**src/rtl/ecc_93_pkg.sv**
```systemverilog
// Shared constants and parity helpers for the 93-bit SECDED write-side encoder.
// Data bits occupy non-power-of-two codeword positions 3..100.
package ecc_93_pkg;

  localparam int DATA_WIDTH   = 93;
  localparam int PARITY_WIDTH = 8;
  localparam int HAM_BITS     = 7;
  localparam int CODE_LEN     = 100;

  typedef logic [DATA_WIDTH-1:0][HAM_BITS-1:0] pos_tbl_t;
  typedef logic [HAM_BITS-1:0][DATA_WIDTH-1:0] mask_tbl_t;

  function automatic pos_tbl_t build_pos_tbl();
    pos_tbl_t t;
    int       idx;
    t   = '0;
    idx = 0;
    for (int p = 1; p <= CODE_LEN; p++) begin
      if ((p & (p - 1)) != 0) begin
        t[idx] = 7'(p);
        idx++;
      end
    end
    return t;
  endfunction

  // Codeword position of each data bit, indexed by data bit.
  localparam pos_tbl_t POS_TBL = build_pos_tbl();

  function automatic mask_tbl_t build_masks();
    mask_tbl_t m;
    m = '0;
    for (int h = 0; h < HAM_BITS; h++) begin
      for (int d = 0; d < DATA_WIDTH; d++) begin
        m[h][d] = POS_TBL[d][h];
      end
    end
    return m;
  endfunction

  localparam mask_tbl_t PAR_MASK = build_masks();

  function automatic logic [PARITY_WIDTH-1:0] secded_parity(input logic [DATA_WIDTH-1:0] data);
    logic [PARITY_WIDTH-1:0] p;
    p = {PARITY_WIDTH{1'b0}};
    for (int h = 0; h < HAM_BITS; h++) begin
      p[h] = ^(data & PAR_MASK[h]);
    end
    // Overall bit covers data plus the Hamming bits.
    p[PARITY_WIDTH-1] = (^data) ^ (^p[HAM_BITS-1:0]);
    return p;
  endfunction

endpackage

```
**src/rtl/ecc_93_enc.sv**
```systemverilog
// Purely combinational SECDED parity generator for one 93-bit word.
module ecc_93_enc
  import ecc_93_pkg::*;
(
  input  logic [DATA_WIDTH-1:0]   data,
  output logic [PARITY_WIDTH-1:0] parity
);

  // Parity from the shared coverage masks.
  always_comb begin
    parity = secded_parity(data);
  end

endmodule

```
**src/rtl/ecc_93_enc_fault_detc.sv**
```systemverilog
// Lockstep SECDED encoder: two parity instances compared, registered output beat.
// Optional error injection on data_out[1:0] when ECC_93_ERR_INJ_EN is defined.
module ecc_93_enc_fault_detc
  import ecc_93_pkg::*;
#(
  parameter int FAULT_CNT_WIDTH = 8
) (
  input  logic                       clk,
  input  logic                       rst,
  input  logic                       ecc_fault_detc_en,
  input  logic                       bypass,
  input  logic                       in_valid,
  output logic                       in_ready,
  input  logic [DATA_WIDTH-1:0]      data_in,
  output logic                       out_valid,
  input  logic                       out_ready,
  output logic [DATA_WIDTH-1:0]      data_out,
  output logic [PARITY_WIDTH-1:0]    parity_out,
  output logic                       ecc_fault,
  output logic                       fault_sticky,
  output logic [FAULT_CNT_WIDTH-1:0] fault_cnt,
`ifdef ECC_93_ERR_INJ_EN
  input  logic                       inj_sbit,
  input  logic                       inj_dbit,
`endif
  input  logic                       fault_clr
);

  localparam logic [FAULT_CNT_WIDTH-1:0] CNT_MAX = {FAULT_CNT_WIDTH{1'b1}};

  logic [PARITY_WIDTH-1:0] p0_s;
  logic [PARITY_WIDTH-1:0] p1_s;
  logic [DATA_WIDTH-1:0]   data_mod_s;
  logic                    accept_s;
  logic                    mismatch_s;
  logic                    count_s;

  // Redundant instances must survive synthesis as distinct logic.
  (* keep_hierarchy = "yes", dont_touch = "true" *)
  ecc_93_enc u0 (.data(data_in), .parity(p0_s));
  (* keep_hierarchy = "yes", dont_touch = "true" *)
  ecc_93_enc u1 (.data(data_in), .parity(p1_s));

  assign in_ready   = ~out_valid | out_ready;
  assign accept_s   = in_valid & in_ready;
  assign mismatch_s = (p0_s != p1_s) & ecc_fault_detc_en & ~bypass;
  assign count_s    = accept_s & mismatch_s;

`ifdef ECC_93_ERR_INJ_EN
  logic inj_s_pend_r;
  logic inj_d_pend_r;
  logic flip_s_s;
  logic flip_d_s;

  assign flip_s_s = inj_sbit | inj_s_pend_r;
  assign flip_d_s = inj_dbit | inj_d_pend_r;

  // Apply the pending injection to the outgoing data only; parity sees clean data.
  always_comb begin
    data_mod_s = data_in;
    if (flip_d_s) begin
      data_mod_s[1:0] = ~data_in[1:0];
    end else if (flip_s_s) begin
      data_mod_s[0] = ~data_in[0];
    end else begin
      data_mod_s = data_in;
    end
  end

  // One-shot injection requests held until an accept consumes them.
  always_ff @(posedge clk or posedge rst) begin
    if (rst) begin
      inj_s_pend_r <= 1'b0;
      inj_d_pend_r <= 1'b0;
    end else if (accept_s) begin
      inj_s_pend_r <= 1'b0;
      inj_d_pend_r <= 1'b0;
    end else begin
      inj_s_pend_r <= inj_s_pend_r | inj_sbit;
      inj_d_pend_r <= inj_d_pend_r | inj_dbit;
    end
  end
`else
  assign data_mod_s = data_in;
`endif

  // Single-stage output register with valid/ready handshake.
  always_ff @(posedge clk or posedge rst) begin
    if (rst) begin
      out_valid  <= 1'b0;
      data_out   <= {DATA_WIDTH{1'b0}};
      parity_out <= {PARITY_WIDTH{1'b0}};
      ecc_fault  <= 1'b0;
    end else if (accept_s) begin
      out_valid  <= 1'b1;
      data_out   <= data_mod_s;
      parity_out <= bypass ? {PARITY_WIDTH{1'b0}} : p0_s;
      ecc_fault  <= mismatch_s;
    end else if (out_ready) begin
      out_valid  <= 1'b0;
    end else begin
      out_valid  <= out_valid;
    end
  end

  // Sticky flag and saturating counter; a same-cycle mismatch wins over clear.
  always_ff @(posedge clk or posedge rst) begin
    if (rst) begin
      fault_sticky <= 1'b0;
      fault_cnt    <= {FAULT_CNT_WIDTH{1'b0}};
    end else if (fault_clr) begin
      fault_sticky <= count_s;
      fault_cnt    <= count_s ? FAULT_CNT_WIDTH'(1) : {FAULT_CNT_WIDTH{1'b0}};
    end else if (count_s) begin
      fault_sticky <= 1'b1;
      fault_cnt    <= (fault_cnt == CNT_MAX) ? CNT_MAX : fault_cnt + FAULT_CNT_WIDTH'(1);
    end else begin
      fault_sticky <= fault_sticky;
      fault_cnt    <= fault_cnt;
    end
  end

endmodule
```
**config.mk**
```make
export PLATFORM = ihp-sg13g2
export DESIGN_NAME = ecc_93_enc_fault_detc
export DESIGN_NICKNAME = d
export VERILOG_FILES = /design/src/rtl/ecc_93_pkg.sv /design/src/rtl/ecc_93_enc.sv /design/src/rtl/ecc_93_enc_fault_detc.sv
export SDC_FILE = /design/constraint.sdc
export NUM_CORES = 1
export LEC_CHECK = 0
export ABC_CLOCK_PERIOD_IN_PS = 8100
export BUFFER_PORTS_ARGS = -buffer_cell sg13g2_buf_2
export CORE_UTILIZATION = 60
export CTS_CLUSTER_DIAMETER = 120
export DETAILED_ROUTE_END_ITERATION = 10
export HOLD_SLACK_MARGIN = 0.02
export PLACE_DENSITY = 0.95
export SYNTH_ARGS = -nofsm -noshare
export SYNTH_HDL_FRONTEND = slang
export SYNTH_SLANG_ARGS = --single-unit
```
**constraint.sdc**
```tcl
create_clock -name clk -period 8.1 [get_ports clk]
set_clock_uncertainty 0.15 [all_clocks]
set_input_delay 1.62 -clock clk [delete_from_list [all_inputs] [get_ports clk]]
set_output_delay 1.62 -clock clk [all_outputs]
set_load 0.03 [all_outputs]
```
==> impl_metrics.tcl, run 1 <==
set metrics [dict create \
    timing.final.setup_violations 0 \
    floorplan.die_area_sq_um 34490 \
    drv_fanout 1 \
    mappedNetlistNets 777 \
    leakagePower_nw 497.2 \
    grt_pass1_vias 5760 \
    crit_path_start_kind "input port" \
    start_util_pct 61.53 \
    cts_sinks 112 \
    routabilityCongestion 0.5568 \
    antenna_left 0 \
    postSynthAreaPerCell_sq_um 20.13 \
    row_count 39 \
    layout-drive-gt1-share_pct 25.30 \
    grt_pass1_wl_um 41570 \
    wirelength_metal2_um 15400 \
    top_level_ports 213 \
    detailedRoute.firstPassIterationCount 4 \
    hold_class "reg2reg" \
    synth_seq_area_share_pct 40.26 \
    power.ir.vdd_worst_v 0.003852 \
    slew_headroom_pct 89.64 \
    worst_skew_pair_later_pin_latency_ps 290 \
    worst_pin_slew_ps 259.7 \
    crit_type "in2reg" \
    top_metal_used "Metal4" \
    vias 5285 \
    antenna_found_initial 0 \
    num_antenna_cells 0 \
    reg2regPathDepth 7 \
    dominant_combinational_cell_family_by_area_after_synthesis "XOR/XNOR gates" \
    clkTransAtPathRegs_ps 30 \
    outcome "finished, violations left" \
    violations "fanout limit" \
    final_cells 929 \
    period_minus_slack_ps 4193 \
    worstPathMaxFanout 8 \
    clockRootBuffer "sg13g2_buf_8" \
    wl_metal4_um 722 \
    post-cts-setup-buffer-count 0 \
    hold_viol 0 \
    cp-end-kind "flop" \
    drt-initial-drc-count 293 \
    taps 0 \
    number_of_remaining_drc_errors 0 \
    viasPerCell 5.689 \
    post_synth_mux_area_share_pct 12.51 \
    clock_tree_from_tritoncts "done" \
    p_per_area_nw_per_um2 150.1 \
    ff_latch_area_sq_um 5487 \
    layout_worst_path_cycle_share_pct 51.76 \
    die_x_um 185.7 \
    final_max_slew_viol_count 0 \
    cp.arrival_ps 4200 \
    metal3RoutedLength_um 12180 \
    rsz0062_at_grt "no" \
    net_count_final 1031 \
    routed_wire_length_per_instance_um 30.47 \
    route.final.wire_length_um 28310 \
    totalNegativeSetupSlack_ps 0 \
    post_synth_xor_area_fraction_pct 41.54 \
    cts_hold_repair.buffers 0 \
    cts_made_buffers 17 \
    portBuffers 212 \
    cts.path.max_buffers 2 \
    worstPathRequired_ps 8110 \
    min_delay_path_depth 2 \
    syn_to_final_growth_pct 20.58 \
    dp_hpwl_um 23780 \
    fp.dieH_um 185.7 \
    placedCellCount 912 \
    layout.filler_cells 905 \
    gr-total-overflow 0 \
    synth_top_flop_cell "sg13g2_dfrbpq_1" \
    ys_ff_latch 112 \
    timing.fmax_mhz 238.5 \
    post_cts_resized 0 \
    synthSimpleGateAreaFrac_pct 3.222 \
    largest_net_degree_at_the_start_of_global_routing 17 \
    maxCapViolCount 0 \
    ctsHtreeMaxLevel 4 \
    ys_warn_count 3 \
    multiInputGateArea_sq_um 7974 \
    synth-compound-area-share_pct 1.238 \
    syn_area_sq_um 13630 \
    core_sq_um 22150 \
    post_synth_num_cell_types 26 \
    syn-instance-count 677 \
    grtUsageTotal_pct 10.90 \
]
-- cells in the final DEF (no fill, tap or decap) --
cell type          n
sg13g2_nand2b_1    4
sg13g2_nand3_1     2
sg13g2_nor2b_1     1
sg13g2_and4_1      3
sg13g2_nor3_1      2
sg13g2_and3_1      4
sg13g2_inv_1       3
sg13g2_xnor2_1   316
sg13g2_inv_2       1
sg13g2_a21oi_2     1
sg13g2_o21ai_1     8
sg13g2_a21o_1      1
sg13g2_buf_1      38
sg13g2_nand4_1     3
sg13g2_xor2_1     74
sg13g2_a221oi_1    1
sg13g2_nand2_1    18
sg13g2_a21oi_1     6
sg13g2_and2_1      2
sg13g2_dfrbpq_1  112
sg13g2_buf_8       1
sg13g2_nor3_2      3
sg13g2_and2_2      1
sg13g2_buf_16     16
sg13g2_mux2_1     94
sg13g2_buf_2     212
sg13g2_nor4_1      2
-- state kept, by name, summed over array words and instances (netlist names) --
name          flops
ecc_fault         1
fault_cnt         8
parity_out        8
data_out         93
out_valid         1
fault_sticky      1
-- critical path, cell delays in order --
cell             delay, ps
sg13g2_buf_2           110
sg13g2_xor2_1          170
sg13g2_xnor2_1         200
sg13g2_xnor2_1         200
sg13g2_xnor2_1         180
sg13g2_xnor2_1         140
sg13g2_xnor2_1         130
sg13g2_xnor2_1         190
sg13g2_xor2_1          180
sg13g2_xnor2_1         160
sg13g2_xor2_1          140
sg13g2_nor4_1           60
sg13g2_a21oi_2         110
sg13g2_buf_1           160
sg13g2_buf_1           180
sg13g2_nand3_1         120
sg13g2_a221oi_1        160
-- layout make-up --
| cell class | instances | share of cell area (%) |
|---|---|---|
| multi-input combinational | 546 | 48.53 |
| sequential | 112 | 33.39 |
| timing repair buffer | 250 | 13.38 |
| clock buffer | 17 | 4.560 |
| inverter | 4 | 0.1435 |
-- where the power goes --
| group | internal (mW) | total (mW) | switching (mW) |
|---|---|---|---|
| Clock | 0.295 | 0.447 | 0.151 |
| Combinational | 0.543 | 1.15 | 0.604 |
| Sequential | 0.845 | 0.873 | 0.0278 |
-- final timing paths --
| path | start | endpoint | slack [ps] |
|---|---|---|---|
| worst max-delay path | data_in[24] | fault_cnt[6] | 3910 |
| worst min-delay path | parity_out[3] | parity_out[3] | 130 |
| worst max register to register | out_valid | data_out[32] | 6210 |
| worst min register to register | parity_out[3] | parity_out[3] | 130 |
| max in group asynchronous | rst | parity_out[0] | 5440 |
| min in group asynchronous | rst | data_out[35] | 1610 |
-- logic make-up after synthesis --
| logic type | Yosys count |
|---|---|
| compound gates | 17 |
| flops | 112 |
| xor+xnor | 390 |
| buf+inv | 19 |
| mux | 94 |
| simple gates | 45 |
-- layer usage --
layer | global-route usage (%) | vias up
Metal2 | 27.57 | 2389
Metal1 | - | 2792
Metal4 | 0.1302 | 0
Metal3 | 17.00 | 104
Metal5 | 0 | -
-- stage by stage --
stage          total power, mW  utilization (%)  hold slack [ps]  setup slack [ps]  area [sq um]
2_1_floorplan            1.771                -            203.3              4200         13630
3_3_place_gp             1.988            70.81            122.7              3796         15680
3_5_place_dp             2.013            70.81            127.3              3684         15680
4_1_cts                  2.465            74.20            136.3              3968         16430
5_1_grt                  2.585            74.20            142.9              3741         16430
6_report                 2.466            74.20            134.5              3907         16430
-- synth_stat cells, drive strengths merged, types with 3 or more instances --
cell type  instances  area share [%]
dfrbpq           112              40
o21ai              8            0.53
and2               3            0.21
and4               3            0.32
xnor2            316              34
inv                4            0.17
nand4              3            0.24
mux2              94              13
a21oi              7            0.51
buf               15             1.1
nand2b             4            0.27
xor2              74             7.9
and3               4            0.37
nand2             18            0.96
nor3               5            0.49
Note: power is estimated with default switching activity, not from simulation.
==> inputs of run 2 (changes only) <==
Settings changed: ABC_CLOCK_PERIOD_IN_PS 8100 to 3900, CORE_UTILIZATION 60 to 56, PLACE_DENSITY 0.95 to 0.92.
Clock period 8.1 ns to 3.9 ns, I/O delays scaled along.
==> impl_metrics.tcl, run 2 (synthesized netlist as in run 1, its figures left out) <==
set metrics [dict create \
    outcome "finished, violations left" \
    violations "fanout limit" \
    portBuffers 212 \
    drv_fanout 1 \
    ctsHtreeMaxLevel 4 \
    antenna_found_initial 0 \
    detailedRoute.firstPassIterationCount 4 \
    viasPerCell 5.595 \
    rsz0062_at_grt "no" \
    crit_path_start_kind "input port" \
    number_of_remaining_drc_errors 0 \
    largest_net_degree_at_the_start_of_global_routing 17 \
    cp.arrival_ps 3140 \
    worstPathMaxFanout 7 \
    critical_path.reg2reg.startpoint "out_valid" \
    holdPathEnd "parity_out[6]" \
    largest_reg_flops 93 \
    placedCellCount 913 \
    route.final.wire_length_um 28220 \
    routed_wire_length_per_instance_um 30.34 \
    num_antenna_cells 0 \
    dp_hpwl_um 24060 \
    timing.fmax_mhz 320.3 \
    worst_pin_slew_ps 354.3 \
    final_cells 930 \
    post_cts_resized 0 \
    top_level_ports 213 \
    floorplan.die_area_sq_um 36480 \
    routabilityCongestion 0.5714 \
    largest_register "data_out" \
    post-cts-setup-buffer-count 0 \
    worstPathRequired_ps 3910 \
    start_util_pct 57.96 \
    cp-end-kind "flop" \
    net_count_final 1032 \
    maxCapViolCount 0 \
    layout-drive-gt1-share_pct 25.38 \
    row_count 40 \
    grt_pass1_wl_um 41850 \
    clock_tree_from_tritoncts "done" \
    grt_pass1_vias 5726 \
    drt-initial-drc-count 267 \
    totalNegativeSetupSlack_ps 0 \
    rr_endpoint "parity_out[0]" \
    layout_top_registers "data_out: 93 flops, fault_cnt: 8 flops, parity_out: 8 flops" \
    p_per_area_nw_per_um2 310.1 \
    cts.path.max_buffers 2 \
    slew_headroom_pct 85.87 \
    min_delay_path_depth 2 \
    hold_class "reg2reg" \
    most_frequent_cells_in_the_layout "sg13g2_xnor2_1, sg13g2_buf_2, sg13g2_dfrbpq_1" \
    fp.dieH_um 191 \
    timing.final.setup_violations 0 \
    leakagePower_nw 564.6 \
    clkTransAtPathRegs_ps 30 \
    grtUsageTotal_pct 10.34 \
    cts_hold_repair.buffers 0 \
    reg2regPathDepth 7 \
    die_x_um 191 \
    gr-total-overflow 0 \
    layout.cells.most_common "sg13g2_xnor2_1" \
    hold_viol 0 \
    final_max_slew_viol_count 0 \
    layout_worst_path_cycle_share_pct 80.04 \
    taps 0 \
    timing.hold.worst.start "parity_out[6]" \
    cts_made_buffers 17 \
    vias 5203 \
    core_sq_um 23510 \
    power.ir.vdd_worst_v 0.02043 \
    clockRootBuffer "sg13g2_buf_8" \
    crit_type "in2reg" \
    period_minus_slack_ps 3122 \
    cts_sinks 112 \
    worst_skew_pair_later_pin_latency_ps 300 \
    syn_to_final_growth_pct 20.65 \
    antenna_left 0 \
    timing.reg2reg.setup_slack_ps 2300 \
]
[run 2: final cells by class]
| type | count | area [sq um] |
|---|---|---|
| Clock buffer | 17 | 749.3 |
| Inverter | 4 | 23.59 |
| Multi-Input combinational cell | 546 | 7974 |
| Timing Repair Buffer | 251 | 2208 |
| Fill cell | 1071 | 7073 |
| Sequential cell | 112 | 5487 |
[run 2: per-layer routing]
layer	routed length (um)	share of wire [%]	global-route usage, %	vias up
Metal1	-	-	-	2798
Metal2	15650	55	26.13	2356
Metal3	12330	44	16.26	49
Metal4	231	0.82	0	0
Metal5	0	0	0	-
[run 2: worst max-delay path, cell delays in order]
cell             delay [ps]
sg13g2_buf_2            120
sg13g2_xnor2_1          170
sg13g2_xnor2_1          180
sg13g2_xnor2_1          180
sg13g2_xnor2_1          180
sg13g2_xnor2_1          140
sg13g2_xnor2_1          130
sg13g2_xnor2_1          190
sg13g2_xor2_1           170
sg13g2_xnor2_1          150
sg13g2_xor2_1           130
sg13g2_nor4_1            70
sg13g2_a21oi_2          140
sg13g2_buf_1            190
sg13g2_nand3_1          100
sg13g2_a221oi_1         150
[run 2: through the flow]
step / instance area [sq um] / setup slack [ps] / utilization (%) / power (mW) / hold slack (ps)
after CTS: 16440 / 794.5 / 69.92 / 5.107 / 137.0
final: 16440 / 778.3 / 69.92 / 5.099 / 135.8
after detailed placement: 15690 / 465.5 / 66.74 / 4.169 / 127.8
after global placement: 15690 / 536.6 / 66.74 / 4.142 / 124.1
after floorplan: 13630 / 840.2 / - / 3.679 / 203.3
after global routing: 16440 / 598.9 / 69.92 / 5.353 / 153.7
[run 2: where the power goes]
group	internal [mW]	switching [mW]	total (mW)
clock	0.614	0.310	0.925
sequential	1.75	0.0599	1.81
combinational	1.13	1.23	2.36
total	3.50	1.60	5.10
[run 2: how the worst max path moves through the flow]
stage | start | end | slack, ps
after detailed placement | data_in[56] | fault_cnt[6] | 470
final | data_in[56] | fault_cnt[6] | 780
after floorplan | rst | data_out[0] | 840
after global placement | data_in[53] | fault_cnt[6] | 540
after CTS | data_in[56] | fault_cnt[6] | 790
after global routing | data_in[24] | fault_cnt[6] | 600
==> inputs of run 3 (changes only) <==
Settings changed: ABC_CLOCK_PERIOD_IN_PS 3900 to 3100.
Clock period 3.9 ns to 3.1 ns, I/O delays scaled along.
==> impl_metrics.tcl, run 3 (synthesized netlist as in run 1, its figures left out) <==
set metrics [dict create \
    clockRootBuffer "sg13g2_buf_8" \
    min_delay_path_depth 2 \
    slew_headroom_pct 88.20 \
    antenna_left 0 \
    cp.arrival_ps 2880 \
    cp_slowest_stage_delay_ps 200 \
    worst_pin_slew_ps 295.8 \
    setup_ws_ps 241.6 \
    top_level_ports 213 \
    routabilityCongestion 0.5691 \
    largest_register "data_out" \
    syn_to_final_growth_pct 22.55 \
    cp-end-kind "flop" \
    violations "fanout limit" \
    clock_tree_from_tritoncts "done" \
    antenna_found_initial 0 \
    cts.path.max_buffers 2 \
    p_per_area_nw_per_um2 389.9 \
    utilization_pct 71.03 \
    post-cts-setup-buffer-count 0 \
    worstPathRequired_ps 3120 \
    hold_class "reg2reg" \
    cell_occurring_most_often_along_the_worst_timing_path "sg13g2_xnor2_1" \
    route.final.wire_length_um 28960 \
    hold_viol 0 \
    taps 0 \
    viasPerCell 5.642 \
    crit_path_cell_trace "buf_2 -> xnor2_1 -> xnor2_1 -> xnor2_1 -> xnor2_1 -> xnor2_1 -> xnor2_1 -> xnor2_1 -> xor2_1 -> xnor2_1 -> xor2_1 -> nor4_1 -> a21oi_2 -> buf_4 -> and3_1 -> nor3_1" \
    cts_made_buffers 17 \
    grtUsageTotal_pct 10.66 \
    power.ir.vdd_worst_v 0.01013 \
    num_antenna_cells 0 \
    reg2regPathDepth 6 \
    post_cts_resized 0 \
    outcome "finished, violations left" \
    worstPathMaxFanout 8 \
    layout.filler_cells 1030 \
    gr-total-overflow 0 \
    timing.final.setup_violations 0 \
    floorplan.die_area_sq_um 36480 \
    grt_pass1_wl_um 43210 \
    final_max_slew_viol_count 0 \
    ctsHtreeMaxLevel 4 \
    portBuffers 212 \
    rsz0062_at_grt "no" \
    routed_wire_length_per_instance_um 30.04 \
    layout-drive-gt1-share_pct 24.90 \
    core_sq_um 23510 \
    largest_reg_flops 93 \
    worst_skew_pair_later_pin_latency_ps 300 \
    cts_sinks 112 \
    layout_top_registers "data_out: 93 flops, fault_cnt: 8 flops, parity_out: 8 flops" \
    vias 5439 \
    number_of_remaining_drc_errors 0 \
    largest_net_degree_at_the_start_of_global_routing 17 \
    period_minus_slack_ps 2858 \
    drt-initial-drc-count 269 \
    layout.cells.most_common "sg13g2_xnor2_1" \
    fp.dieH_um 191 \
    grt_pass1_vias 5914 \
    dp_hpwl_um 24680 \
    post_layout_inst_area_sq_um 16700 \
    layout_worst_path_cycle_share_pct 92.21 \
    drv_fanout 1 \
    totalNegativeSetupSlack_ps 0 \
    leakagePower_nw 562.5 \
    placedCellCount 947 \
    row_count 40 \
    crit_type "in2reg" \
    pre_cts_ws_ps -8.781 \
    worst_path_max_delay_cell "sg13g2_xnor2_1" \
    most_frequent_cells_in_the_layout "sg13g2_xnor2_1, sg13g2_buf_2, sg13g2_dfrbpq_1" \
    timing.fmax_mhz 349.8 \
    detailedRoute.firstPassIterationCount 4 \
    net_count_final 1066 \
    cts_hold_repair.buffers 0 \
    maxCapViolCount 0 \
    final_cells 964 \
    clkTransAtPathRegs_ps 30 \
    crit_path_start_kind "input port" \
    detailed_place.area_sq_um 15950 \
    whs_ps 134.8 \
    die_x_um 191 \
    start_util_pct 57.96 \
    design_power_total_mw 6.511 \
]
[run 3: final cells by class]
class / instances / area [sq um] / share of cell area (%)
multi-input combinational: 546 / 7974 / 47.75
sequential: 112 / 5487 / 32.85
timing repair buffer: 285 / 2468 / 14.77
clock buffer: 17 / 749.3 / 4.487
inverter: 4 / 23.59 / 0.1412
[run 3: worst paths after layout]
kind	startpoint	endpoint	slack (ps)
max	data_in[56]	fault_cnt[4]	240
min	parity_out[6]	parity_out[6]	130
max reg2reg	out_valid	data_out[33]	1590
min reg2reg	parity_out[6]	parity_out[6]	130
max in group asynchronous	rst	fault_cnt[6]	1530
min in group asynchronous	rst	data_out[38]	620
[run 3: routing by layer]
layer   wire, um  global-route usage, %
Metal2     15500                  26.40
Metal5        10                      0
Metal4       448                0.08554
Metal3     12990                  17.12
[run 3: report_power, final]
part | switching, mW | internal, mW
clock network | 0.387 | 0.773
registers | 0.0755 | 2.21
logic | 1.59 | 1.48
total | 2.05 | 4.46
[run 3: worst max-delay path, delay by kind of cell]
kind	cells	cell delay, ps
xor gates and xnor gates	10	1500
and+or+nand+nor	3	360
buffers and inverters	2	220
AOI/OAI and AO/OA	1	160
